[config.mk]
export PLATFORM = asap7
export DESIGN_NAME = ps_bc_route
export DESIGN_NICKNAME = d
export VERILOG_FILES = /design/src/rtl/ps_bc_route_pkg.sv /design/src/rtl/ps_bc_dm_wr_fsm.sv /design/src/rtl/ps_bc_route.sv
export SDC_FILE = /design/constraint.sdc
export NUM_CORES = 1
export LEC_CHECK = 0
export BUFFER_PORTS_ARGS = -buffer_cell BUFx2_ASAP7_75t_R
export CORE_AREA = 1 1 10.8 11
export CORNER = BC
export DETAILED_ROUTE_END_ITERATION = 16
export DIE_AREA = 0 0 11.8 12
export GPL_TIMING_DRIVEN = 0
export PLACE_DENSITY = 0.82
export SETUP_SLACK_MARGIN = 15.0
export SLEW_MARGIN = 20
export SYNTH_ARGS = -nofsm -noshare
export SYNTH_HDL_FRONTEND = slang
export SYNTH_SLANG_ARGS = --single-unit
[constraint.sdc]
# times in ps, capacitances in fF
create_clock -name clk -period 230 [get_ports clk]
set_input_delay 23 -clock clk [delete_from_list [all_inputs] [get_ports clk]]
set_output_delay 23 -clock clk [all_outputs]
set_load 3 [all_outputs]
[src/rtl/ps_bc_route_pkg.sv]
// Shared encodings for the program-sequencer bus-connect datapath:
// route select codes, ureg group boundaries and the DM write FSM state type.
package ps_bc_route_pkg;

  localparam logic [1:0] DRR_DAG  = 2'b00;
  localparam logic [1:0] DRR_STK  = 2'b01;
  localparam logic [1:0] DRR_RF   = 2'b10;
  localparam logic [1:0] DRR_NONE = 2'b11;

  localparam logic [2:0] DI_DM       = 3'b000;
  localparam logic [2:0] DI_DM_IADD  = 3'b100;
  localparam logic [2:0] DI_IMM      = 3'b010;
  localparam logic [2:0] DI_DRR      = 3'b001;
  localparam logic [2:0] DI_DRR_IADD = 3'b101;
  localparam logic [2:0] DI_IDLE     = 3'b011;
  localparam int         DI_IADD_BIT = 2;

  // Ureg map: 0-7 register file, 8-11 DAG, 12-15 PC stack.
  localparam logic [3:0] UREG_RF_HI  = 4'h7;
  localparam logic [3:0] UREG_DAG_HI = 4'hB;

  typedef enum logic {
    WR_IDLE = 1'b0,
    WR_WAIT = 1'b1
  } wr_state_e;

  function automatic logic [1:0] ureg_group(input logic [3:0] ureg);
    if (ureg <= UREG_RF_HI)       return DRR_RF;
    else if (ureg <= UREG_DAG_HI) return DRR_DAG;
    else                          return DRR_STK;
  endfunction

endpackage

[src/rtl/ps_bc_dm_wr_fsm.sv]
// DM write handshake: holds the write data and request until the DM accepts it,
// and asks the sequencer to stall while the request is outstanding.
module ps_bc_dm_wr_fsm
  import ps_bc_route_pkg::*;
#(
  parameter int DATA_W = 16
) (
  input  logic              clk,
  input  logic              rst_n,
  input  logic              launch,
  input  logic [DATA_W-1:0] wdata_in,
  input  logic              dm_bc_wr_rdy,
  output logic [DATA_W-1:0] bc_dm_wdata,
  output logic              bc_dm_wr_vld,
  output logic              bc_stall_req
);

  wr_state_e state;

  always_ff @(posedge clk or negedge rst_n) begin
    if (!rst_n) begin
      state        <= WR_IDLE;
      bc_dm_wr_vld <= 1'b0;
      bc_dm_wdata  <= '0;
    end else begin
      case (state)
        WR_IDLE: begin
          if (launch) begin
            state        <= WR_WAIT;
            bc_dm_wr_vld <= 1'b1;
            bc_dm_wdata  <= wdata_in;
          end
        end
        WR_WAIT: begin
          // A write arriving on the completing edge is chained without a bubble.
          if (dm_bc_wr_rdy) begin
            if (launch) begin
              bc_dm_wdata <= wdata_in;
            end else begin
              state        <= WR_IDLE;
              bc_dm_wr_vld <= 1'b0;
            end
          end
        end
      endcase
    end
  end

  assign bc_stall_req = (state == WR_WAIT) & ~dm_bc_wr_rdy;

endmodule

[src/rtl/ps_bc_route.sv]
// Bus-connect datapath: decode-stage DRR source mux, execute-stage result route,
// DM write handshake. Define PS_BC_FWD_EN to forward execute results into the DRR.
module ps_bc_route
  import ps_bc_route_pkg::*;
#(
  parameter int DATA_W = 16
) (
  input  logic              clk,
  input  logic              rst_n,
  input  logic              ps_stall,
  input  logic [1:0]        ps_bc_drr_slct,
  input  logic [2:0]        ps_bc_di_slct,
  input  logic              ps_bc_dm_wr,
  input  logic [DATA_W-1:0] rf_bc_rdata,
  input  logic [DATA_W-1:0] dag_bc_rdata,
  input  logic [DATA_W-1:0] stk_bc_rdata,
  input  logic [DATA_W-1:0] ps_imm_data,
  input  logic [DATA_W-1:0] dm_bc_rdata,
  input  logic [3:0]        ps_bc_src_ureg,
  input  logic [3:0]        ps_bc_dst_ureg,
  input  logic              ps_bc_dst_we,
  input  logic              dm_bc_wr_rdy,
  output logic [DATA_W-1:0] bc_dst_data,
  output logic              bc_dst_vld,
  output logic              bc_iadd_vld,
  output logic [DATA_W-1:0] bc_dm_wdata,
  output logic              bc_dm_wr_vld,
  output logic              bc_stall_req
);

  logic [DATA_W-1:0] drr_q;
  logic [DATA_W-1:0] drr_src;
  logic [DATA_W-1:0] drr_nxt;
  logic [DATA_W-1:0] exe_res;
  logic              exe_drr_route;
  logic              exe_active;
  logic              exe_wb;
  logic              exe_dm_wr;
  logic              stage_en;

  assign stage_en = ~ps_stall & ~bc_stall_req;

  // Decode stage: pick the internal source for the DRR.
  always_comb begin
    drr_src = '0;
    case (ps_bc_drr_slct)
      DRR_DAG: drr_src = dag_bc_rdata;
      DRR_STK: drr_src = stk_bc_rdata;
      DRR_RF:  drr_src = rf_bc_rdata;
      default: drr_src = '0;
    endcase
  end

  // Execute stage: route DM, immediate or DRR onto the result bus.
  always_comb begin
    exe_res       = '0;
    exe_drr_route = 1'b0;
    exe_active    = 1'b1;
    case (ps_bc_di_slct)
      DI_DM, DI_DM_IADD: exe_res = dm_bc_rdata;
      DI_IMM:            exe_res = ps_imm_data;
      DI_DRR, DI_DRR_IADD: begin
        exe_res       = drr_q;
        exe_drr_route = 1'b1;
      end
      default:           exe_active = 1'b0;
    endcase
  end

  assign exe_dm_wr = exe_drr_route & ps_bc_dm_wr;
  assign exe_wb    = exe_active & ~exe_dm_wr;

`ifdef PS_BC_FWD_EN
  logic fwd_hit;
  // Only forward when the source ureg belongs to the group the decode stage reads.
  assign fwd_hit = ps_bc_dst_we & exe_wb & (ps_bc_drr_slct != DRR_NONE)
                 & (ps_bc_src_ureg == ps_bc_dst_ureg)
                 & (ureg_group(ps_bc_src_ureg) == ps_bc_drr_slct);
  assign drr_nxt = fwd_hit ? exe_res : drr_src;
`else
  logic unused_fwd;
  assign unused_fwd = ^{ps_bc_src_ureg, ps_bc_dst_ureg, ps_bc_dst_we};
  assign drr_nxt    = drr_src;
`endif

  // Stage registers: DRR (decode -> execute) and write-back (execute -> out).
  always_ff @(posedge clk or negedge rst_n) begin
    if (!rst_n) begin
      drr_q       <= '0;
      bc_dst_data <= '0;
      bc_dst_vld  <= 1'b0;
      bc_iadd_vld <= 1'b0;
    end else begin
      bc_dst_vld  <= stage_en & exe_wb;
      bc_iadd_vld <= stage_en & exe_wb & ps_bc_di_slct[DI_IADD_BIT];
      if (stage_en) drr_q <= drr_nxt;
      if (stage_en & exe_wb) bc_dst_data <= exe_res;
    end
  end

  ps_bc_dm_wr_fsm #(
    .DATA_W (DATA_W)
  ) u_dm_wr_fsm (
    .clk          (clk),
    .rst_n        (rst_n),
    .launch       (stage_en & exe_dm_wr),
    .wdata_in     (exe_res),
    .dm_bc_wr_rdy (dm_bc_wr_rdy),
    .bc_dm_wdata  (bc_dm_wdata),
    .bc_dm_wr_vld (bc_dm_wr_vld),
    .bc_stall_req (bc_stall_req)
  );

endmodule

[asap7_excerpts/config.mk]
# From asap7/config.mk (excerpt)
# The design's config.mk overrides what is set with ?=.
export DONT_USE_CELLS          = *x1p*_ASAP7* *xp*_ASAP7*
export DONT_USE_CELLS          += SDF* ICG*
export IO_PLACER_H             ?= M4
export IO_PLACER_V             ?= M5
export PLACE_DENSITY ?= 0.60
export MIN_ROUTING_LAYER       ?= M2
export MIN_CLK_ROUTING_LAYER   ?= M4
export MAX_ROUTING_LAYER       ?= M7
[asap7_excerpts/tech.lef]
# From asap7/lef/asap7_tech_1x_201209.lef (excerpt)
LAYER M2
  TYPE ROUTING ;
  DIRECTION HORIZONTAL ;
  WIDTH 0.018 ;
  PITCH 0.045 0.036 ;
END M2
LAYER M3
  TYPE ROUTING ;
  DIRECTION VERTICAL ;
  PITCH 0.036 ;
  WIDTH 0.018 ;
END M3
LAYER M4
  TYPE ROUTING ;
  DIRECTION HORIZONTAL ;
  PITCH 0.048 ;
  WIDTH 0.024 ;
END M4
LAYER M5
  TYPE ROUTING ;
  DIRECTION VERTICAL ;
  PITCH 0.048 ;
  WIDTH 0.024 ;
END M5
LAYER M6
  TYPE ROUTING ;
  DIRECTION HORIZONTAL ;
  PITCH 0.064 ;
  WIDTH 0.032 ;
END M6
LAYER M7
  TYPE ROUTING ;
  DIRECTION VERTICAL ;
  PITCH 0.064 ;
  WIDTH 0.032 ;
  TYPE ROUTING ;
  DIRECTION VERTICAL ;
END M7
# From asap7/lef/asap7sc7p5t_28_R_1x_220121a.lef (excerpt)
SITE asap7sc7p5t
  CLASS CORE ;
  SIZE 0.054 BY 0.270 ;
END asap7sc7p5t
[asap7_excerpts/setRC.tcl]
# From asap7/setRC.tcl (excerpt)
# kohm/um and fF/um, for estimates until the routed wires are extracted.
set_layer_rc -layer M2 -resistance 4.62311E-02 -capacitance 1.84542E-01
set_layer_rc -layer M3 -resistance 3.63251E-02 -capacitance 1.53955E-01
set_layer_rc -layer M4 -resistance 2.03083E-02 -capacitance 1.89434E-01
set_layer_rc -layer M5 -resistance 1.93005E-02 -capacitance 1.71593E-01
set_layer_rc -layer M6 -resistance 1.18619E-02 -capacitance 1.76146E-01
set_layer_rc -layer M7 -resistance 1.25311E-02 -capacitance 1.47030E-01
set_wire_rc -signal -resistance 3.23151E-02 -capacitance 1.73323E-01
set_wire_rc -clock -resistance 5.13971E-02 -capacitance 1.44549E-01
[asap7_excerpts/cells.lib]
/* Parts of the Liberty data used for synthesis and timing (excerpt, values as in the source). It
   holds, for a selection of cell families, the type with the most total area after synthesis of the
   first run. Some cells of the worst setup path after synthesis of the first run are included. Some
   of that path's arcs have their delay table, with only the index points near the path's slews and
   loads. Where several tables fit an arc's edges, the slowest sets its delay; tables that set no
   delay on this path are left out. All files have the units and conditions of the first. Everything
   else is left out. */
/* asap7/lib/NLDM/asap7sc7p5t_AO_RVT_FF_nldm_211120.lib.gz */
library (asap7sc7p5t_AO_RVT_FF_nldm_211120) {
  delay_model : table_lookup;
  capacitive_load_unit (1,ff);
  leakage_power_unit : "1pW";
  time_unit : "1ps";
  voltage_unit : "1V";
  nom_temperature : 0;
  nom_voltage : 0.77;
  operating_conditions (PVT_0P77V_0C) {
    process : 1;
    temperature : 0;
    voltage : 0.77;
  }
  cell (AO221x1_ASAP7_75t_R) {
    area : 0.1458;
    leakage_power () {
      value : 77.6341;
    }
    pin (Y) {
      direction : output;
      function : "(A1 * A2) + (B1 * B2) + (C)";
    }
    pin (A1) {
      direction : input;
      capacitance : 0.524398;
    }
    pin (A2) {
      direction : input;
      capacitance : 0.490212;
    }
    pin (B1) {
      direction : input;
      capacitance : 0.570435;
    }
    pin (B2) {
      direction : input;
      capacitance : 0.537586;
    }
    pin (C) {
      direction : input;
      capacitance : 0.534412;
    }
  }
}
/* asap7/lib/NLDM/asap7sc7p5t_INVBUF_RVT_FF_nldm_220122.lib.gz */
library (asap7sc7p5t_INVBUF_RVT_FF_nldm_211120) {
  lu_table_template (delay_template_7x7_x1) {
    variable_1 : input_net_transition;
    variable_2 : total_output_net_capacitance;
  }
  cell (BUFx12f_ASAP7_75t_R) {
    area : 0.26244;
    pin (Y) {
      direction : output;
      function : "A";
      timing () {
        related_pin : "A";
        timing_sense : positive_unate;
        timing_type : combinational;
        cell_fall (delay_template_7x7_x1) {
          index_1 ("10, 20");
          index_2 ("5.76, 11.52");
          values ( \
            "13.8548, 15.603", \
            "16.8647, 18.6264" \
          );
        }
      }
    }
    pin (A) {
      direction : input;
      capacitance : 2.60175;
    }
  }
  cell (BUFx6f_ASAP7_75t_R) {
    area : 0.1458;
    pin (Y) {
      direction : output;
      function : "A";
      timing () {
        related_pin : "A";
        timing_sense : positive_unate;
        timing_type : combinational;
        cell_fall (delay_template_7x7_x1) {
          index_1 ("5, 10, 20");
          index_2 ("5.76, 11.52, 23.04");
          values ( \
            "13.293, 16.0337, 20.8956", \
            "14.9841, 17.745, 22.5971", \
            "18.0847, 20.795, 25.6444" \
          );
        }
      }
    }
    pin (A) {
      direction : input;
      capacitance : 1.33316;
    }
  }
  cell (INVx1_ASAP7_75t_R) {
    area : 0.04374;
    leakage_power () {
      value : 32.6162;
    }
    pin (Y) {
      direction : output;
      function : "!A";
    }
    pin (A) {
      direction : input;
      capacitance : 0.683716;
    }
  }
}
/* asap7/lib/NLDM/asap7sc7p5t_OA_RVT_FF_nldm_211120.lib.gz */
library (asap7sc7p5t_OA_RVT_FF_nldm_211120) {
  lu_table_template (delay_template_7x7_x1) {
    variable_1 : input_net_transition;
    variable_2 : total_output_net_capacitance;
  }
  cell (OA31x2_ASAP7_75t_R) {
    area : 0.2187;
    leakage_power () {
      value : 137.086;
    }
    pin (Y) {
      direction : output;
      function : "(A1 * B1) + (A2 * B1) + (A3 * B1)";
      timing () {
        related_pin : "B1";
        timing_sense : positive_unate;
        timing_type : combinational;
        when : "(A1 * !A2 * !A3)";
        cell_rise (delay_template_7x7_x1) {
          index_1 ("10, 20, 40");
          index_2 ("1.44, 2.88");
          values ( \
            "22.1889, 24.9724", \
            "24.14, 26.9231", \
            "27.4913, 30.3226" \
          );
        }
      }
    }
    pin (A1) {
      direction : input;
      capacitance : 0.976859;
    }
    pin (A2) {
      direction : input;
      capacitance : 0.981166;
    }
    pin (A3) {
      direction : input;
      capacitance : 1.15869;
    }
    pin (B1) {
      direction : input;
      capacitance : 0.556164;
    }
  }
}
/* asap7/lib/NLDM/asap7sc7p5t_SIMPLE_RVT_FF_nldm_211120.lib.gz */
library (asap7sc7p5t_SIMPLE_RVT_FF_nldm_250407) {
  lu_table_template (delay_template_7x7) {
    variable_1 : input_net_transition;
    variable_2 : total_output_net_capacitance;
  }
  cell (NAND2x1_ASAP7_75t_R) {
    area : 0.08748;
    cell_leakage_power : 73.0228;
    leakage_power () {
      value : 73.0228;
    }
    pin (Y) {
      direction : output;
      function : "(!A) + (!B)";
      timing () {
        related_pin : "B";
        timing_sense : negative_unate;
        timing_type : combinational;
        cell_rise (delay_template_7x7) {
          index_1 ("5, 10");
          index_2 ("0.72, 1.44, 2.88");
          values ( \
            "6.22961, 8.31209, 12.2772", \
            "7.80387, 9.91639, 13.8902" \
          );
        }
      }
    }
    pin (A) {
      direction : input;
      capacitance : 1.07898;
    }
    pin (B) {
      direction : input;
      capacitance : 1.08055;
    }
  }
  cell (NOR2x2_ASAP7_75t_R) {
    area : 0.1458;
    pin (Y) {
      direction : output;
      function : "(!A * !B)";
      timing () {
        related_pin : "A";
        timing_sense : negative_unate;
        timing_type : combinational;
        cell_fall (delay_template_7x7) {
          index_1 ("10, 20, 40");
          index_2 ("2.88, 5.76, 11.52");
          values ( \
            "10.2645, 13.7471, 20.5541", \
            "13.02, 16.8879, 23.7455", \
            "16.8085, 21.8272, 29.9906" \
          );
        }
      }
    }
    pin (A) {
      direction : input;
      capacitance : 2.10831;
    }
    pin (B) {
      direction : input;
      capacitance : 2.22658;
    }
  }
  cell (OR5x1_ASAP7_75t_R) {
    area : 0.11664;
    pin (Y) {
      direction : output;
      function : "(A) + (B) + (C) + (D) + (E)";
      timing () {
        related_pin : "E";
        timing_sense : positive_unate;
        timing_type : combinational;
        cell_fall (delay_template_7x7) {
          index_1 ("10, 20, 40");
          index_2 ("0.72, 1.44, 2.88");
          values ( \
            "32.3439, 35.5111, 40.6736", \
            "33.7983, 36.968, 42.1233", \
            "36.176, 39.3605, 44.5211" \
          );
        }
      }
    }
    pin (A) {
      direction : input;
      capacitance : 0.56734;
    }
    pin (B) {
      direction : input;
      capacitance : 0.522478;
    }
    pin (C) {
      direction : input;
      capacitance : 0.520474;
    }
    pin (D) {
      direction : input;
      capacitance : 0.52088;
    }
    pin (E) {
      direction : input;
      capacitance : 0.561649;
    }
  }
}
/* asap7/lib/NLDM/asap7sc7p5t_SEQ_RVT_FF_nldm_220123.lib */
library (asap7sc7p5t_SEQ_RVT_FF_nldm_220123) {
  lu_table_template (delay_template_7x7) {
    variable_1 : input_net_transition;
    variable_2 : total_output_net_capacitance;
  }
  cell (DFFASRHQNx1_ASAP7_75t_R) {
    area : 0.37908;
    leakage_power () {
      value : 190.671;
    }
    pin (QN) {
      direction : output;
      function : "IQN";
      timing () {
        related_pin : "CLK";
        timing_sense : non_unate;
        timing_type : rising_edge;
        cell_rise (delay_template_7x7) {
          index_1 ("5, 10");
          index_2 ("1.44, 2.88, 5.76");
          values ( \
            "40.4758, 46.3054, 55.9834", \
            "42.001, 47.8334, 57.5094" \
          );
        }
      }
    }
    pin (CLK) {
      direction : input;
      capacitance : 0.503152;
    }
    pin (D) {
      direction : input;
      capacitance : 0.623429;
    }
    pin (RESETN) {
      direction : input;
      capacitance : 0.802909;
    }
    pin (SETN) {
      direction : input;
      capacitance : 1.16446;
    }
    ff (IQN,IQNN) {
      clear : "!SETN";
      clocked_on : "CLK";
      next_state : "!D";
      preset : "!RESETN";
    }
  }
}
# == Cells and area after synthesis of the first run, for the excerpt's cell types ==
# synth_cell_usage
cell,count,area_um2
DFFASRHQNx1,52,19.712
OA31x2,32,6.998
NAND2x1,64,5.599
INVx1,57,2.493
AO221x1,17,2.479
BUFx12f,3,0.787
BUFx6f,3,0.437
NOR2x2,1,0.146
OR5x1,1,0.117
other types (13),109,10.104
all cells,339,48.872

# == Worst setup path after synthesis of the first run, arc by arc ==
# OpenSTA, ideal clock, no wires.
# synth_path_start
kind,reg-to-reg
launch_clk_at_ps,0.0
# synth_arcs
cell,arc,edge_in_out,input_transition_ps,load_fF,arc_delay_ps
DFFASRHQNx1,CLK -> QN,rise -> rise,0.0,3.96,48.4
NOR2x2,A -> Y,rise -> fall,33.6,5.24,19.4
OR5x1,E -> Y,fall -> fall,22.8,1.33,36.8
BUFx6f,A -> Y,fall -> fall,14.7,10.84,18.9
BUFx12f,A -> Y,fall -> fall,12.7,10.81,16.2
NAND2x1,B -> Y,fall -> rise,9.1,0.56,7.0
OA31x2,B1 -> Y,rise -> rise,12.1,0.62,21.0
# synth_capture
arrival_time_ps,167.8
required_ps,215.3
slack_ps,47.5

==> metrics.txt, run 1 <==
Tightest Pin Transition=around 170 ps; area leader, netlist=DFFASRHQNx1; clock skew=around 3.6 ps; layout filler cell count=between 400 and 500; DRC Markers=0; initial drt markers=72; gpl congestion=roughly 0.56; Final ANT Viol Nets=0; top cells by count, synth=64 x NAND2x1, 57 x INVx1, 52 x DFFASRHQNx1; RSZ-0062 raised after global routing=no; LEAKAGE=about 30 nW; kind of end point of the critical path=flop; maximum clock rate=between 5000 and 6000 MHz; CP Launch Type=flop; Initial Util=between 50% and 60%; CTS tree=built; DR vias/cell=5.95; crit path max fanout=10; status=complete, no violations; vias after detailed routing=3,550; die area=about 140 sq um; Worst Path Required=about 260 ps; vias in the first global route=around 3,600; later-pin clock latency in the skew report=between 40 and 50 ps; Yosys warnings=1; async set-reset flop share out of synthesis=100%; Die Span Y=roughly 12 microns; worst hold-check path type=in -> async; Reg power frac=43.1%; final count of pins violating max slew=0; Synth area leaders=DFFASRHQNx1 40%, OA31x2 14%, NAND2x1 11%; register bit count reported by yosys=52; sequential area share after synthesis=a little over 40%; # H-tree levels=2; slew margin rel.=a little under half; Antenna Diode Count=0; nets=between 600 and 700; clock tree sinks=52; Netlist Area Pre-Place=48.9 sq um; Rows=36; share of cells above drive strength 1=between 40% and 50%; Area Growth Syn to Fin=29.1%; PD cells=15,600 nW/um^2; Gates resized, CTS repair=0; CTS root buffer=BUFx2; clock slew at reported path FFs=about 35 ps; Initial DRT Pass Iterations=5; GR Util All Layers=about 8.8%; drt wl/cell=1.70 microns; Fin. Hold Viols=0; Tmin final=approximately 190 ps; path depth of the worst reg2reg path=6; postcts setup bufs=0; Data arrival, critical path=225 ps; DIE WIDTH=between 10 and 15 microns; final setup TNS=0 ps; Syn Inst Count=about 340; Finish-stage setup viols=0; IO Count=between 100 and 150; Clock power frac=roughly 16%; IO buf count=124; GR Overflow Total=0; total CTS buffers=5; drt total wl=1010 microns; Synth Flop Type=DFFASRHQNx1; Cell Int Power=between 0.6 and 0.7 mW; largest net degree at the start of global routing=53; switching part of the total=a little over a third; Max VDD drop=slightly below 6 mV; final worst slack=roughly 36 ps; Setup WS pre-CTS=about 43 ps; Final Cycle Share=a little over four fifths; Final HPWL DP=around 860 microns; Syn Area/Cell=0.144 sq um; critical path type=reg -> reg; global-route wire length before repair=~1600 microns; Hold Buf Count CTS=3; Core ar.=95.0 sq um; number of max-cap violations=0; top-count cell post-synth=NAND2x1; combinational power share=approximately two fifths; post-synth top area share=between 40% and 50%; Switch Pwr=approximately 0.35 mW; Clock Tree Buf Depth=2; post-synth cell types=22
-- cell type report --
type,count,area [sq um],area share (%)
clock buffers,6,0.437,0.693
multi-input cells,206,24.1,38.2
clock inverters,2,0.190,0.300
plain buffers,22,2.43,3.86
repair buffers,127,9.26,14.7
well taps,72,2.10,3.33
inverters,58,2.60,4.11
flip-flops and latches,52,19.7,31.2
tie cells,52,2.27,3.61
-- state kept, by name (all words and copies together) (netlist names) --
| register | cells |
|---|---|
| bc_dst_data | 16 |
| u_dm_wr_fsm.state | 1 |
| u_dm_wr_fsm.bc_dm_wdata | 16 |
| u_dm_wr_fsm.bc_dm_wr_vld | 1 |
| bc_dst_vld | 1 |
| bc_iadd_vld | 1 |
| drr_q | 16 |
-- placed cells by master (no fill, tap or decap), drive strengths merged --
cell / synthesis / final
DFFASRHQN: 52 / 52
AOI21: 16 / 16
INV: 58 / 60
OA21: 16 / 16
TIEHI: 1 / 52
OR2: 2 / 2
NOR2: 3 / 3
NAND2: 64 / 64
AO221: 17 / 17
AND2: 19 / 19
AOI22: 1 / 1
BUF: 22 / 155
OAI21: 1 / 1
OA31: 32 / 32
AO21: 18 / 18
AND3: 16 / 16
OR5: 1 / 1
-- power by group through the flow --
stage                     sequential, mW  combinational [mW]  clock [mW]
final                              0.425               0.408       0.153
after global routing               0.429               0.428       0.162
after CTS                          0.425               0.411       0.154
after detailed placement           0.434               0.409           0
after global placement             0.433               0.403           0
after floorplan                    0.427               0.290           0
-- path summary, 6_finish.rpt --
path	endpoint	slack, ps	start
worst max-delay path	u_dm_wr_fsm.bc_dm_wdata[6]	36	u_dm_wr_fsm.state
worst min-delay path	u_dm_wr_fsm.bc_dm_wdata[5]	2	rst_n
worst max register to register	u_dm_wr_fsm.bc_dm_wdata[6]	36	u_dm_wr_fsm.state
worst min register to register	u_dm_wr_fsm.bc_dm_wr_vld	42	u_dm_wr_fsm.bc_dm_wr_vld
max in group asynchronous	u_dm_wr_fsm.bc_dm_wdata[15]	188	rst_n
min in group clk	drr_q[14]	3	stk_bc_rdata[14]
-- worst max-delay path, cell delays in order (launching register included) --
cell         delay, ps
DFFASRHQNx1         57
NOR2x2              17
OR5x1               36
BUFx6f              19
BUFx12f             17
NAND2x1              9
OA31x2              22
-- logic make-up (layout without fill, tap and decap cells) --
family | after synthesis | after routing | share of synthesized area, %
other cells | 1 | 52 | 0.0895
simple gates | 105 | 105 | 19.0
flops | 52 | 52 | 40.3
compound gates | 101 | 101 | 30.3
buf+inv | 80 | 215 | 10.3
-- layer usage --
| layer | vias up | GRT usage (%) | routed length, microns |
|---|---|---|---|
| M7 | - | 0 | 0 |
| M2 | 1818 | 17.5 | 323 |
| M6 | 0 | 0 | 0 |
| M3 | 240 | 17.9 | 485 |
| M5 | 0 | 3.22 | 49 |
| M4 | 52 | 4.29 | 153 |
| M1 | 1440 | - | - |
-- per-stage QoR --
step / hold slack (ps) / power [mW] / instances / util [%] / cell area [sq um]
after floorplan: 6.10 / 0.717 / 390 / - / 51.1
after global routing: 0.988 / 1.02 / 597 / 66.4 / 63.1
after CTS: 2.56 / 0.990 / 597 / 66.4 / 63.1
final: 2.09 / 0.987 / 597 / 66.4 / 63.1
after global placement: 35.9 / 0.836 / 586 / 65.5 / 62.2
after detailed placement: 36.4 / 0.843 / 586 / 65.5 / 62.2
No activity file was read; power rests on OpenSTA's default activity.
==> inputs of run 2 (changes only) <==
--- a/config.mk
+++ b/config.mk
@@ -6,12 +6,12 @@
 export NUM_CORES = 1
 export LEC_CHECK = 0
 export BUFFER_PORTS_ARGS = -buffer_cell BUFx2_ASAP7_75t_R
-export CORE_AREA = 1 1 10.8 11
+export CORE_AREA = 1 1 11.3 11.5
 export CORNER = BC
 export DETAILED_ROUTE_END_ITERATION = 16
-export DIE_AREA = 0 0 11.8 12
+export DIE_AREA = 0 0 12.3 12.5
 export GPL_TIMING_DRIVEN = 0
-export PLACE_DENSITY = 0.82
+export PLACE_DENSITY = 0.78
 export SETUP_SLACK_MARGIN = 15.0
 export SLEW_MARGIN = 20
 export SYNTH_ARGS = -nofsm -noshare
==> constraint.sdc (replaced) <==
# times in ps, capacitances in fF
create_clock -name clk -period 170 [get_ports clk]
set_input_delay 17 -clock clk [delete_from_list [all_inputs] [get_ports clk]]
set_output_delay 17 -clock clk [all_outputs]
set_load 3 [all_outputs]
==> metrics.txt, run 2 (same netlist as run 1, synthesis figures left out) <==
GR Overflow Total=0; Final HPWL DP=just under 900 microns; Switch Pwr=slightly below 0.5 mW; Data arrival, critical path=roughly 210 ps; worst hold-check path type=in -> async; vias after detailed routing=between 3,000 and 4,000; Cell Int Power=0.926 mW; gpl congestion=roughly 0.55; initial drt markers=between 60 and 70; Initial Util=between 40% and 50%; total CTS buffers=5; global-route wire length before repair=roughly 1800 microns; crit path max fanout=6; Final Cycle Share=107%; post-route cell area=a little under 70 sq um; final worst slack=-11.2 ps; share of cells above drive strength 1=50.8%; Final ANT Viol Nets=0; Tmin final=181 ps; Largest regs=bc_dst_data: 16 flops, drr_q: 16 flops, u_dm_wr_fsm.bc_dm_wdata: 16 flops; vias in the first global route=between 3,000 and 4,000; Reg power frac=41.1%; Finish-stage setup viols=42; largest net degree at the start of global routing=between 50 and 60; CP Launch Type=flop; number of max-cap violations=0; CP top delay family=flip-flops; IO Count=between 100 and 150; crit-path max cell delay=57 ps; most common cell after layout, fill and taps aside=BUFx2; Clock Tree Buf Depth=2; DRC Markers=0; CP max stage cell=DFFASRHQNx1; Fin. Hold Viols=5; nets=approximately 670; drt wl/cell=1.74 microns; maximum clock rate=about 5500 MHz; Post-Place Cells=590; Post-Layout Cell Count=roughly 650; Worst Path Required=200 ps; Setup WS pre-CTS=-14.3 ps; Antenna Diode Count=0; status=complete, but fails checks; failing checks=negative hold slack, negative setup slack; GR Util All Layers=under 10%; LEAKAGE=36.5 nW; later-pin clock latency in the skew report=approximately 42 ps; R2R setup slack=-11 ps; # H-tree levels=2; clock skew=around 3.6 ps; IO buf count=approximately 120; Die Span Y=12.5 microns; die area=between 150 and 200 sq um; final setup TNS=-305 ps; Area Growth Syn to Fin=42.1%; Placed Area=approximately 62 sq um; DIE WIDTH=roughly 12 microns; slew margin rel.=44.4%; Core ar.=~110 sq um; clock slew at reported path FFs=~33 ps; PD cells=around 20,000 nW/um^2; Tightest Pin Transition=approximately 180 ps; CTS tree=built; kind of end point of the critical path=flop; Clock power frac=15.9%; Post-Route Utilization=66.0%; Rows=38; final count of pins violating max slew=0; most frequent cells in the layout=175 x BUFx2, 56 x INVx1, 52 x DFFASRHQNx1, 52 x TIEHIx1, 51 x NAND2x1; CTS root buffer=BUFx2; Pwr Total=1.42 mW; Max VDD drop=~9.3 mV; RSZ-0062 raised after global routing=yes; DR vias/cell=just under 6; clock tree sinks=52; Initial DRT Pass Iterations=3; switching part of the total=a little over a third; CP Cell Sequence=NOR2x2 > OR5x1 > BUFx6f > BUFx4f > NAND2x1 > OA31x2; drt total wl=~1100 microns; Worst Path Buf+Inv=2; combinational power share=between 40 and 50%; worst hold margin=-2.86 ps; critical path type=reg -> reg
==> run 2: changes by cell type in the layout (fill, tap and decap cells not counted), sizes merged <==
cell	change
BUF	+49
INV	-1
==> run 2: final timing paths <==
kind / startpoint / end / depth (start not counted)
setup / recovery: u_dm_wr_fsm.state / u_dm_wr_fsm.bc_dm_wdata[15] / 6
max in group asynchronous: rst_n / u_dm_wr_fsm.state / 1
min in group clk: dm_bc_rdata[14] / u_dm_wr_fsm.bc_dm_wdata[14] / 4
setup reg to reg: u_dm_wr_fsm.state / u_dm_wr_fsm.bc_dm_wdata[15] / 6
hold reg to reg: u_dm_wr_fsm.bc_dm_wr_vld / u_dm_wr_fsm.bc_dm_wr_vld / 1
hold / removal: rst_n / bc_dst_data[6] / 1
==> run 2: timing repair <==
item	CTS	global route
pin swaps	2	4
setup buffers	8	4
cloned	3	1
endpoints found under the setup margin	44	46
hold buffers	31	5
resized for setup	33	14
endpoints found under the hold margin	40	7
==> run 2: metal layers <==
layer	share of wire [%]	vias up	routed length, microns	track usage, %
M7	0	-	0	0
M4	13	59	144	4.32
M6	0	0	0	0
M1	-	1537	-	-
M5	4.8	0	54	2.72
M2	33	2005	369	17.5
M3	50	260	561	19.6
==> run 2: power by group through the flow <==
stage / Sequential, mW / Clock [mW] / Combinational, mW
CTS: 0.583 / 0.228 / 0.601
detailed placement: 0.587 / 0 / 0.552
floorplan: 0.578 / 0 / 0.391
global placement: 0.586 / 0 / 0.545
global route: 0.590 / 0.240 / 0.638
finish: 0.584 / 0.226 / 0.612
==> run 2: area by class of cell <==
class / instances / area, sq um
Clock buffer: 6 / 0.598
Tie cell: 52 / 2.27
Tap cell: 76 / 2.22
Multi-Input combinational cell: 206 / 25.0
Fill cell: 511 / 35.8
Inverter: 58 / 2.61
Clock inverter: 1 / 0.0875
Sequential cell: 52 / 19.7
Buffer: 22 / 3.34
Timing Repair Buffer: 176 / 13.6
==> run 2: worst register-to-register path: cells and delay by family (launching register included) <==
family / cells / stage delay, ps
flops: 1 / 57
buf+inv: 2 / 35
compound gates: 1 / 22
simple gates: 3 / 55
